===== src/rtl/clock_scan.sv =====
// Digital clock core: 24-hour BCD time keeping with manual adjust, plus the
// 8-digit scan that feeds the 7-segment decoder.
module clock_scan #(
  parameter int SEC_DIV  = 50000000,
  parameter int SCAN_DIV = 50000
) (
  input  logic       clk,
  input  logic       rst_n,
  input  logic       run,
  input  logic       adj_min,
  input  logic       adj_hour,
  input  logic       clr_sec,
  output logic [3:0] din,
  output logic [7:0] sel,
  output logic       sec_tick,
  output logic [7:0] hh,
  output logic [7:0] mm,
  output logic [7:0] ss
);

  localparam int PW = (SEC_DIV > 1) ? $clog2(SEC_DIV) : 1;
  localparam int CW = (SCAN_DIV > 1) ? $clog2(SCAN_DIV) : 1;
  localparam logic [PW-1:0] PMAX = PW'(SEC_DIV - 1);
  localparam logic [CW-1:0] CMAX = CW'(SCAN_DIV - 1);
  localparam logic [3:0] DASH = 4'd10;

  logic [PW-1:0] presc, presc_n;
  logic [CW-1:0] scan_cnt, scan_cnt_n;
  logic [2:0]    idx, idx_n;
  logic [7:0]    ss_n, mm_n, hh_n;
  logic [3:0]    din_n;
  logic          tick, sec_adv, min_carry, hour_carry;

  // 00..59 BCD increment; wraps 59 -> 00
  function automatic logic [7:0] inc_sexa(input logic [7:0] v);
    logic [7:0] r;
    if (v[3:0] >= 4'd9) begin
      r[3:0] = 4'd0;
      r[7:4] = (v[7:4] >= 4'd5) ? 4'd0 : v[7:4] + 4'd1;
    end else begin
      r = {v[7:4], v[3:0] + 4'd1};
    end
    return r;
  endfunction

  // 00..23 BCD increment; wraps 23 -> 00
  function automatic logic [7:0] inc_hours(input logic [7:0] v);
    logic [7:0] r;
    if (v >= 8'h23) begin
      r = 8'h00;
    end else if (v[3:0] >= 4'd9) begin
      r = {v[7:4] + 4'd1, 4'd0};
    end else begin
      r = {v[7:4], v[3:0] + 4'd1};
    end
    return r;
  endfunction

  // clr_sec swallows a coincident tick, so it also suppresses the minute carry
  always_comb begin
    tick       = run && (presc == PMAX);
    sec_adv    = tick && !clr_sec;
    min_carry  = sec_adv && (ss == 8'h59);
    hour_carry = min_carry && (mm == 8'h59);

    presc_n = (!run || clr_sec || tick) ? '0 : presc + PW'(1);

    if (clr_sec)      ss_n = 8'h00;
    else if (sec_adv) ss_n = inc_sexa(ss);
    else              ss_n = ss;

    mm_n = (min_carry || adj_min)   ? inc_sexa(mm)  : mm;
    hh_n = (hour_carry || adj_hour) ? inc_hours(hh) : hh;
  end

  always_comb begin
    if (scan_cnt == CMAX) begin
      scan_cnt_n = '0;
      idx_n      = idx + 3'd1;
    end else begin
      scan_cnt_n = scan_cnt + CW'(1);
      idx_n      = idx;
    end
  end

  // din is built from next-state time so it always matches the registered hh/mm/ss
  always_comb begin
    din_n = DASH;
    case (idx_n)
      3'd0: din_n = ss_n[3:0];
      3'd1: din_n = ss_n[7:4];
      3'd3: din_n = mm_n[3:0];
      3'd4: din_n = mm_n[7:4];
      3'd6: din_n = hh_n[3:0];
      3'd7: din_n = hh_n[7:4];
      default: din_n = DASH;
    endcase
  end

  always_ff @(posedge clk or negedge rst_n) begin
    if (!rst_n) begin
      presc    <= '0;
      scan_cnt <= '0;
      idx      <= 3'd0;
      ss       <= 8'h00;
      mm       <= 8'h00;
      hh       <= 8'h00;
      sec_tick <= 1'b0;
      din      <= 4'd0;
      sel      <= 8'hFE;
    end else begin
      presc    <= presc_n;
      scan_cnt <= scan_cnt_n;
      idx      <= idx_n;
      ss       <= ss_n;
      mm       <= mm_n;
      hh       <= hh_n;
      sec_tick <= sec_adv;
      din      <= din_n;
      sel      <= ~(8'b1 << idx_n);
    end
  end

endmodule

===== config.mk =====
export PLATFORM = ihp-sg13g2
export DESIGN_NAME = clock_scan
export DESIGN_NICKNAME = d
export VERILOG_FILES = /design/src/rtl/clock_scan.sv
export SDC_FILE = /design/constraint.sdc
export NUM_CORES = 1
export LEC_CHECK = 0
export BUFFER_PORTS_ARGS = -buffer_cell sg13g2_buf_2
export CORE_MARGIN = 24
export CORE_UTILIZATION = 30
export CTS_CLUSTER_SIZE = 8
export DETAILED_ROUTE_END_ITERATION = 8
export PLACE_DENSITY = 0.59
export SLEW_MARGIN = 30
export SYNTH_ARGS = -nofsm -noshare
export SYNTH_HDL_FRONTEND = slang
export SYNTH_SLANG_ARGS = --single-unit
export TNS_END_PERCENT = 20

===== constraint.sdc =====
create_clock -name clk -period 1.61 [get_ports clk]
set_clock_uncertainty 0.15 [all_clocks]
set_input_delay 0.322 -clock clk [delete_from_list [all_inputs] [get_ports clk]]
set_output_delay 0.322 -clock clk [all_outputs]
set_load 0.02 [all_outputs]

# Yosys cells after proc, flatten, opt, wreduce, memory -nomap -nowiden
# Cells that the tools add are included.
[op_classes]
n_lt_le_gt_ge = 6
muxes = 14
shift = 1
multipliers = 0
eq_ne = 9
bitwise_logic = 1
n_addsub = 9
div_mod_pow = 0
reduce_logical = 11
[op_table]
columns = ["op", "count"]
rows = [
  ["2-to-1 mux 8 bit", 8],
  ["adder 26 x 1 -> 26 bit, second input constant", 1],
  ["== test 26 bit, second input constant", 1],
  ["2-to-1 mux 26 bit", 1],
  ["adder 4 x 1 -> 4 bit, second input constant", 6],
  ["one-hot mux 4 bit (6 select lines)", 1],
  ["adder 16 x 1 -> 16 bit, second input constant", 1],
  ["== test 16 bit, second input constant", 1],
  ["== test 8 x 7 -> 1 bit, second input constant", 2],
  ["2-to-1 mux 16 bit", 1],
  [">= comparator 4 bit, second input constant", 3],
  ["== test 3 bit, second input constant", 3],
  [">= comparator 4 x 3 -> 1 bit, second input constant", 2],
  [">= comparator 8 x 6 -> 1 bit, second input constant", 1],
  ["2-to-1 mux 4 bit", 2],
  ["inverter 8 bit", 1],
  ["<< shifter 1 x 3 -> 8 bit, first input constant", 1],
  ["logical AND 1 bit", 4],
  ["logical OR 1 bit", 4],
  ["adder 3 x 1 -> 3 bit, second input constant", 1],
  ["== test 3 x 1 -> 1 bit, second input constant", 1],
  ["== test 3 x 2 -> 1 bit, second input constant", 1],
  ["zero test 3 bit", 1],
  ["2-to-1 mux 3 bit", 1],
  ["zero test 1 bit", 2],
]
[word_totals]
out_inout_bits = 37
input_bits = 6
n_memories = 0
romBits = 0
ram_bits = 0
word_cells = 60
latchBits = 0
register_bits = 82

# Longest topological paths before layout
# Gate-level depths: netlist (run 1).
[depth]
depth_word = 8
ltp_mapped = 10

# Worst setup path after synthesis (run 1)
# No wires, ideal clock.
[synth_path]
path_kind = "register to register"
from = "reg presc[0]"
to = "reg din[0]"
period_less_slack_ns = 1.731
path_buffers = 1
stages_incl_launch_ff = 10
slack_ns = -0.121
arrival_time_ns = 1.448
cell_sequence = "dfrbpq_1 nand4_1 nor2_2 and4_2 a21o_1 and2_1 buf_2 mux2_1 a22oi_1 nand4_1"
[synth_via]
elab_cells_between_ends = 12
classes_between = "eq/ne: 1; mux: 5; reduce/logical: 6"
[synth_rtl]
columns = ["element", "line", "rtl"]
rows = [
  ["from (decl)", "27", "logic [PW-1:0] presc, presc_n;"],
  ["from (signal assigned)", "112", "presc <= presc_n;"],
  ["== test 26 bit", "61", "tick = run && (presc == PMAX);"],
  ["logical AND 1 bit", "61", ""],
  ["logical AND 1 bit", "62", "sec_adv = tick && !clr_sec;"],
  ["logical AND 1 bit", "63", "min_carry = sec_adv && (ss == 8'h59);"],
  ["logical OR 1 bit", "72", "mm_n = (min_carry || adj_min) ? inc_sexa(mm) : mm;"],
  ["2-to-1 mux 8 bit", "72", ""],
  ["via mm_n[4]", "30", "logic [7:0] ss_n, mm_n, hh_n;"],
  ["one-hot mux 4 bit (6 select lines)", "89", "case (idx_n)"],
  ["via din_n[0]", "31", "logic [3:0] din_n;"],
  ["to (signal assigned)", "119", "din <= din_n;"],
  ["to (decl)", "13", "output logic [3:0] din,"],
]
# The timed path passes the listed nets, and every way through them passes these cells.

# Final worst setup path (run 1)
[layout_path]
from = "reg presc[17]"
to = "reg din[2]"
# Same word-level chain as after synthesis.

==> flow_metrics.py, run 1 <==
metrics = {
    "status": {
        "status": "complete, but fails checks",
        "violations": "max-fanout violations, negative setup slack",
    },
    "critical_path": {
        "slowest_stage": "and4_2",
        "crit_path_frequent_cell": "o21ai_1",
        "crit_path_max_incr_delay_ns": 0.24,
        "critPathArrivalTime_ns": 1.77,
        "path_class": "flop to flop",
        "worstPathCellList": "nand3_1 > nor4_2 > buf_2 > and4_2 > buf_1 > a21oi_2 > o21ai_1 > o21ai_1 > a221oi_1 > nand4_1",
        "endpoint_kind": "flop",
        "cp_max_fo": 6,
        "crit_required_ns": 1.62,
        "start_kind": "flop",
    },
    "routing": {
        "ant_nets": 0,
        "totalWireLength_mm": 15.7,
        "via_per_inst": 5.75,
        "avgRoutedWirePerCell_um": 23.4,
        "drc": 0,
        "firstDrtPassIters": 4,
        "dr_total_vias": 3849,
        "drt_iter0_markers": 239,
    },
    "place": {
        "dpl_cell_area_sq_um": 8970,
        "place_inst": 631,
        "gp_congestion": 0.483,
        "placement.io_buffers": 42,
        "dp_hpwl_mm": 12.4,
    },
    "floorplan": {
        "tap_cells": 0,
        "core_sq_um": 24800,
        "fp.dieArea_sq_um": 43500,
        "ios": 43,
        "initial_utilization_pct": 31.1,
        "die_x_um": 209,
        "rows": 41,
        "die_h_um": 209,
    },
    "synthesis": {
        "synthCells": 469,
        "avgSynthCellArea_sq_um": 16.5,
        "syn-num-nets": 475,
        "ys_seq_area_share_pct": 52.0,
        "yosys_most_used_dff": "dfrbpq_1",
        "ys.warnings.count": 1,
        "ys_ff_latch": 82,
        "syn_area_sq_um": 7730,
        "synth.distinct_cells": 36,
    },
    "timing": {
        "setup_viol": 9,
        "hold_viol": 0,
        "finalCritPeriodShare_pct": 110,
        "hold_ws_ns": 0.132,
        "slew_violations": 0,
        "worst_pin_slew_ns": 0.294,
        "achievable-frequency_ghz": 0.567,
        "setup_slack_ns": -0.153,
        "drv_fanout": 1,
        "rsz0062_at_grt": "true",
        "fin_crit_ns": 1.76,
        "final.setup.tns_ns": -0.594,
        "slew_headroom_pct": 88.3,
    },
    "clock_network": {
        "clockBufferDepth": 2,
        "cts_tree": "done",
        "root_buffer": "buf_8",
        "cts.reportedPaths.clkPinSlew_ns": 0.03,
        "cts_buffers": 17,
        "htree_levels": 4,
        "cts_num_sinks": 82,
        "clock_latency_ns": 0.29,
    },
    "layout": {
        "drive_gt1_share_pct": 15.7,
        "final_nets": 662,
        "syn_to_final_growth_pct": 28.8,
        "insertedDiodeCount": 0,
        "fillers": 1566,
        "fin_cells": 669,
        "design_area_sq_um": 9960,
    },
    "min_path": {
        "hold_path_class": "flop to flop",
    },
    "global_routing": {
        "grt_usage_pct": 4.93,
        "grt.overflow.total": 0,
        "grt_pass1_wl_mm": 24.6,
        "grt_max_degree": 17,
        "first_global_vias": 3882,
        "antenna_found_initial": 0,
    },
    "power_and_ir_drop": {
        "leakagePower_uw": 0.980,
        "pwr_density_cell_nw_per_um2": 612,
        "power_uw": 6090,
        "ir_worst_vdd_uv": 8550,
    },
    "flow_run": {
        "maxCapViolCount": 0,
    },
}
## Yosys cell counts, types with 7 or more instances
cell      count  area share [%]
a21oi_1      18             2.1
and2_1       11             1.3
buf_1        16             1.5
dfrbpq_1     82              52
inv_1        31             2.2
nand2_1      32             3.0
nand2b_1     16             1.9
nand3_1      21             2.5
nand3b_1      7             1.2
nand4_1      15             2.1
nor2_1       65             6.1
nor2b_1      11             1.3
nor3_1       15             1.8
nor4_1        7            0.99
o21ai_1      24             2.8
or2_1         9             1.1
xnor2_1      26             4.9
xor2_1       16             3.0
## worst max-delay path: cells and delay by family (launching register included)
kind	cells	cell delay, ns
AND/OR/NAND/NOR	4	0.61
AO/OA/AOI/OAI	4	0.47
buffers and inverters	2	0.22
flip-flops	1	0.18
## cell usage in the layout, fill, tap and decap left out, types with 5 or more instances in the layout
| master | netlist | layout |
|---|---|---|
| a21oi_1 | 18 | 15 |
| a22oi_1 | 6 | 6 |
| and2_1 | 11 | 11 |
| and3_1 | 5 | 5 |
| buf_1 | 16 | 131 |
| buf_16 | 0 | 16 |
| buf_2 | 3 | 56 |
| dfrbpq_1 | 82 | 78 |
| inv_1 | 31 | 45 |
| nand2_1 | 32 | 32 |
| nand2b_1 | 16 | 16 |
| nand3_1 | 21 | 21 |
| nand3b_1 | 7 | 7 |
| nand4_1 | 15 | 15 |
| nor2_1 | 65 | 63 |
| nor2b_1 | 11 | 11 |
| nor3_1 | 15 | 11 |
| nor3_2 | 1 | 5 |
| nor4_1 | 7 | 5 |
| o21ai_1 | 24 | 24 |
| or2_1 | 9 | 9 |
| xnor2_1 | 26 | 26 |
| xor2_1 | 16 | 16 |
## metal layers
metal | part of all wire [%] | routed length (um) | GRT usage [%] | vias up
Metal1 | - | - | - | 2032
Metal2 | 56 | 8740 | 12.8 | 1725
Metal3 | 42 | 6580 | 7.54 | 90
Metal4 | 2.2 | 338 | 0 | 2
Metal5 | 0.032 | 5 | 0 | -
## flip-flops by register name, indices dropped and copies added, names as in the netlist
| signal | flops |
|---|---|
| sel | 8 |
| scan_cnt | 16 |
| hh | 8 |
| din | 4 |
| ss | 8 |
| sec_tick | 1 |
| idx | 3 |
| mm | 8 |
| presc | 26 |
## per-stage QoR
stage	worst slack, ns	utilization [%]
final	-0.153	40.1
after global routing	-0.303	40.1
after CTS	-0.136	39.7
after detailed placement	-0.319	36.1
after global placement	-0.276	36.1
after floorplan	-0.108	-
## power breakdown
| part | internal (uW) | switching (uW) | total [uW] |
|---|---|---|---|
| combinational | 352 | 484 | 835 |
| clock | 1520 | 672 | 2190 |
| sequential | 2960 | 105 | 3070 |
## final cells by class
class	count	area [sq um]	share of cell area, %
clock inverter	14	76.2	0.765
sequential	82	4020	40.4
clock buffer	18	757	7.60
timing repair buffer	191	1530	15.4
multi-input combinational	333	3400	34.1
inverter	31	169	1.69
## cells by family after synthesis
kind of cell	after synthesis	share of synthesized area [%]
simple gates	230	26.9
flops	82	52.0
compound gates	58	7.53
buf+inv	54	5.02
xor+xnor	42	7.89
mux	3	0.728
## path summary, 6_finish.rpt
path                                        from               endpoint  slack (ns)  cells past startpoint
hold / removal             scan_cnt[3]$_DFF_PN0_  scan_cnt[3]$_DFF_PN0_        0.13                      1
min in group asynchronous                  rst_n     presc[0]$_DFF_PN0_        0.19                      2
max in group asynchronous                  rst_n       sel[6]$_DFF_PN1_        0.77                      3
hold reg to reg            scan_cnt[3]$_DFF_PN0_  scan_cnt[3]$_DFF_PN0_        0.13                      1
setup reg to reg             presc[17]$_DFF_PN0_       din[2]$_DFF_PN0_       -0.15                     10
setup / recovery             presc[17]$_DFF_PN0_       din[2]$_DFF_PN0_       -0.15                     10
## what timing repair did
item                                    CTS  global route
pin swaps                                 9            26
hold buffers                              0             0
setup buffers                             2             4
endpoints found under the setup margin   13            25
resized for setup                         5            15
Note: power is estimated with default switching activity, not from simulation.
==> run 2, diff against run 1 <==
--- a/config.mk
+++ b/config.mk
@@ -6,6 +6,7 @@
 export NUM_CORES = 1
 export LEC_CHECK = 0
 export BUFFER_PORTS_ARGS = -buffer_cell sg13g2_buf_2
+export CORE_ASPECT_RATIO = 0.8
 export CORE_MARGIN = 24
 export CORE_UTILIZATION = 30
 export CTS_CLUSTER_SIZE = 8
==> run 2 against run 1 <==
Effect of this change:
- the run still ends with max-fanout violations, negative setup slack unresolved
- maximum frequency grew 1.3%
- final area decreased by 0.16%
- non-clock buffer count fell by 7
- wire length up 0.13%
- die area is 0.22% higher
- combinational power decreased by 4.9%
- critical path depth is 1 lower
- critical endpoint unchanged
- largest cell class unchanged
- highest routed layer is now Metal4
==> flow_metrics.py, run 2 (synthesis gave the netlist of run 1 again) <==
metrics = {
    "status": {
        "status": "complete, but fails checks",
        "violations": "max-fanout violations, negative setup slack",
    },
    "place": {
        "placement.io_buffers": 42,
        "dp_hpwl_mm": 12.2,
        "gp_congestion": 0.506,
        "dp_slack_ns": -0.270,
    },
    "clock_network": {
        "cts.reportedPaths.clkPinSlew_ns": 0.03,
        "root_buffer": "buf_8",
        "cts_tree": "done",
        "htree_levels": 4,
        "clock_latency_ns": 0.30,
        "cts_hold_buffers": 0,
        "cts_num_sinks": 82,
        "clockBufferDepth": 2,
        "cts_buffers": 17,
    },
    "timing": {
        "setup_slack_ns": -0.131,
        "hold_ws_ns": 0.126,
        "slew_headroom_pct": 88.9,
        "setup_viol": 8,
        "rsz0062_at_grt": "true",
        "achievable-frequency_ghz": 0.574,
        "worst_pin_slew_ns": 0.279,
        "slew_violations": 0,
        "hold_viol": 0,
        "fin_crit_ns": 1.74,
        "drv_fanout": 1,
        "finalCritPeriodShare_pct": 108,
    },
    "floorplan": {
        "fp.dieArea_sq_um": 43600,
        "rows": 37,
        "tap_cells": 0,
        "initial_utilization_pct": 30.9,
        "die_x_um": 227,
        "die_h_um": 192,
        "core_sq_um": 25000,
        "ios": 43,
    },
    "layout": {
        "largest_reg_flops": 26,
        "layout_common_cells": "buf_1, dfrbpq_1, nor2_1",
        "seq_area_sq_um": 4020,
        "final_nets": 655,
        "final_common_cell": "buf_1",
        "regMostFlops": "presc",
        "insertedDiodeCount": 0,
        "drive_gt1_share_pct": 16.5,
        "fillers": 1565,
        "multi_input_area_sq_um": 3410,
        "reg_top3": "presc x26, scan_cnt x16",
        "syn_to_final_growth_pct": 28.6,
    },
    "global_routing": {
        "grt.overflow.total": 0,
        "grt_usage_pct": 4.96,
        "antenna_found_initial": 0,
        "grt_pass1_wl_mm": 25.0,
        "grt_max_degree": 17,
        "first_global_vias": 4003,
    },
    "critical_path": {
        "reg2reg_depth": 9,
        "critPathArrivalTime_ns": 1.77,
        "r2r-end": "din[2]$_DFF_PN0_",
        "path_class": "flop to flop",
        "r2r_setup_slack_ns": -0.13,
        "crit_required_ns": 1.64,
        "endpoint_kind": "flop",
        "cp_max_fo": 7,
        "start_kind": "flop",
        "r2r-start": "presc[11]$_DFF_PN0_",
    },
    "routing": {
        "drc": 0,
        "drt_iter0_markers": 158,
        "totalWireLength_mm": 15.7,
        "avgRoutedWirePerCell_um": 23.7,
        "firstDrtPassIters": 4,
        "ant_nets": 0,
        "via_per_inst": 5.83,
        "dr_total_vias": 3859,
    },
    "power_and_ir_drop": {
        "pwr_density_cell_nw_per_um2": 609,
        "ir_worst_vdd_uv": 5630,
        "leakagePower_uw": 0.996,
    },
    "flow_run": {
        "maxCapViolCount": 0,
    },
    "min_path": {
        "hold_path_class": "primary input to async pin",
    },
}
[run 2: cell count changes in the layout (fill, tap and decap cells not counted), moves of 2 or more]
cell	previous run	this run
buf_1	131	123
a21oi_1	15	13
a21oi_2	4	6
buf_4	4	2
buf_8	2	4
[run 2: final cells by class]
cell class                      count  area share (%)
Clock buffer                       18            7.61
Multi-Input combinational cell    333            34.3
Inverter                           31            1.70
Sequential cell                    82            40.5
Timing Repair Buffer              184            15.1
Clock inverter                     14           0.766
[run 2: critical path: stages (launching register included)]
cell      delay (ns)
dfrbpq_2        0.18
or2_2           0.14
nor4_2          0.18
and4_2          0.30
buf_2           0.14
nand3_1         0.13
a221oi_1        0.19
and2_1          0.12
a221oi_1        0.04
nand4_1         0.06
[run 2: what timing repair did]
item / CTS / global route
resized for setup: 9 / 16
endpoints found under the setup margin: 16 / 38
pin swaps: 15 / 18
setup buffers: 2 / 5
gates cloned: 0 / 0
[run 2: worst max path at each step]
| stage | startpoint | endpoint | cells after the start |
|---|---|---|---|
| floorplan | presc[1]$_DFF_PN0_ | din[0]$_DFF_PN0_ | 9 |
| global placement | run | din[3]$_DFF_PN0_ | 10 |
| detailed placement | run | din[2]$_DFF_PN0_ | 11 |
| CTS | presc[10]$_DFF_PN0_ | din[0]$_DFF_PN0_ | 8 |
| global route | presc[11]$_DFF_PN0_ | din[2]$_DFF_PN0_ | 9 |
| finish | presc[11]$_DFF_PN0_ | din[2]$_DFF_PN0_ | 9 |
[run 2: report_power, final]
| part | switching, uW | internal [uW] |
|---|---|---|
| Combinational | 467 | 327 |
| Sequential | 111 | 2960 |
| Clock | 672 | 1520 |
[run 2: stage by stage]
stage	instance area [sq um]	power [uW]	setup TNS, ns	util, %	instances
2_1_floorplan	7730	3560	-0.237	-	469
3_3_place_gp	8920	3880	-2.40	35.6	623
4_1_cts	9830	6100	-0.459	39.3	657
3_5_place_dp	8920	3880	-3.08	35.6	623
6_report	9940	6060	-0.609	39.7	662
5_1_grt	9940	6280	-2.61	39.7	662
[run 2: metal layers]
metal   track usage (%)  up-vias  part of all wire (%)  wire (um)
Metal2             11.9     1764                    50       7860
Metal4                0        0                   3.2        494
Metal1                -     2012                     -          -
Metal3             8.32       83                    47       7320
Metal5                0        -                     0          0
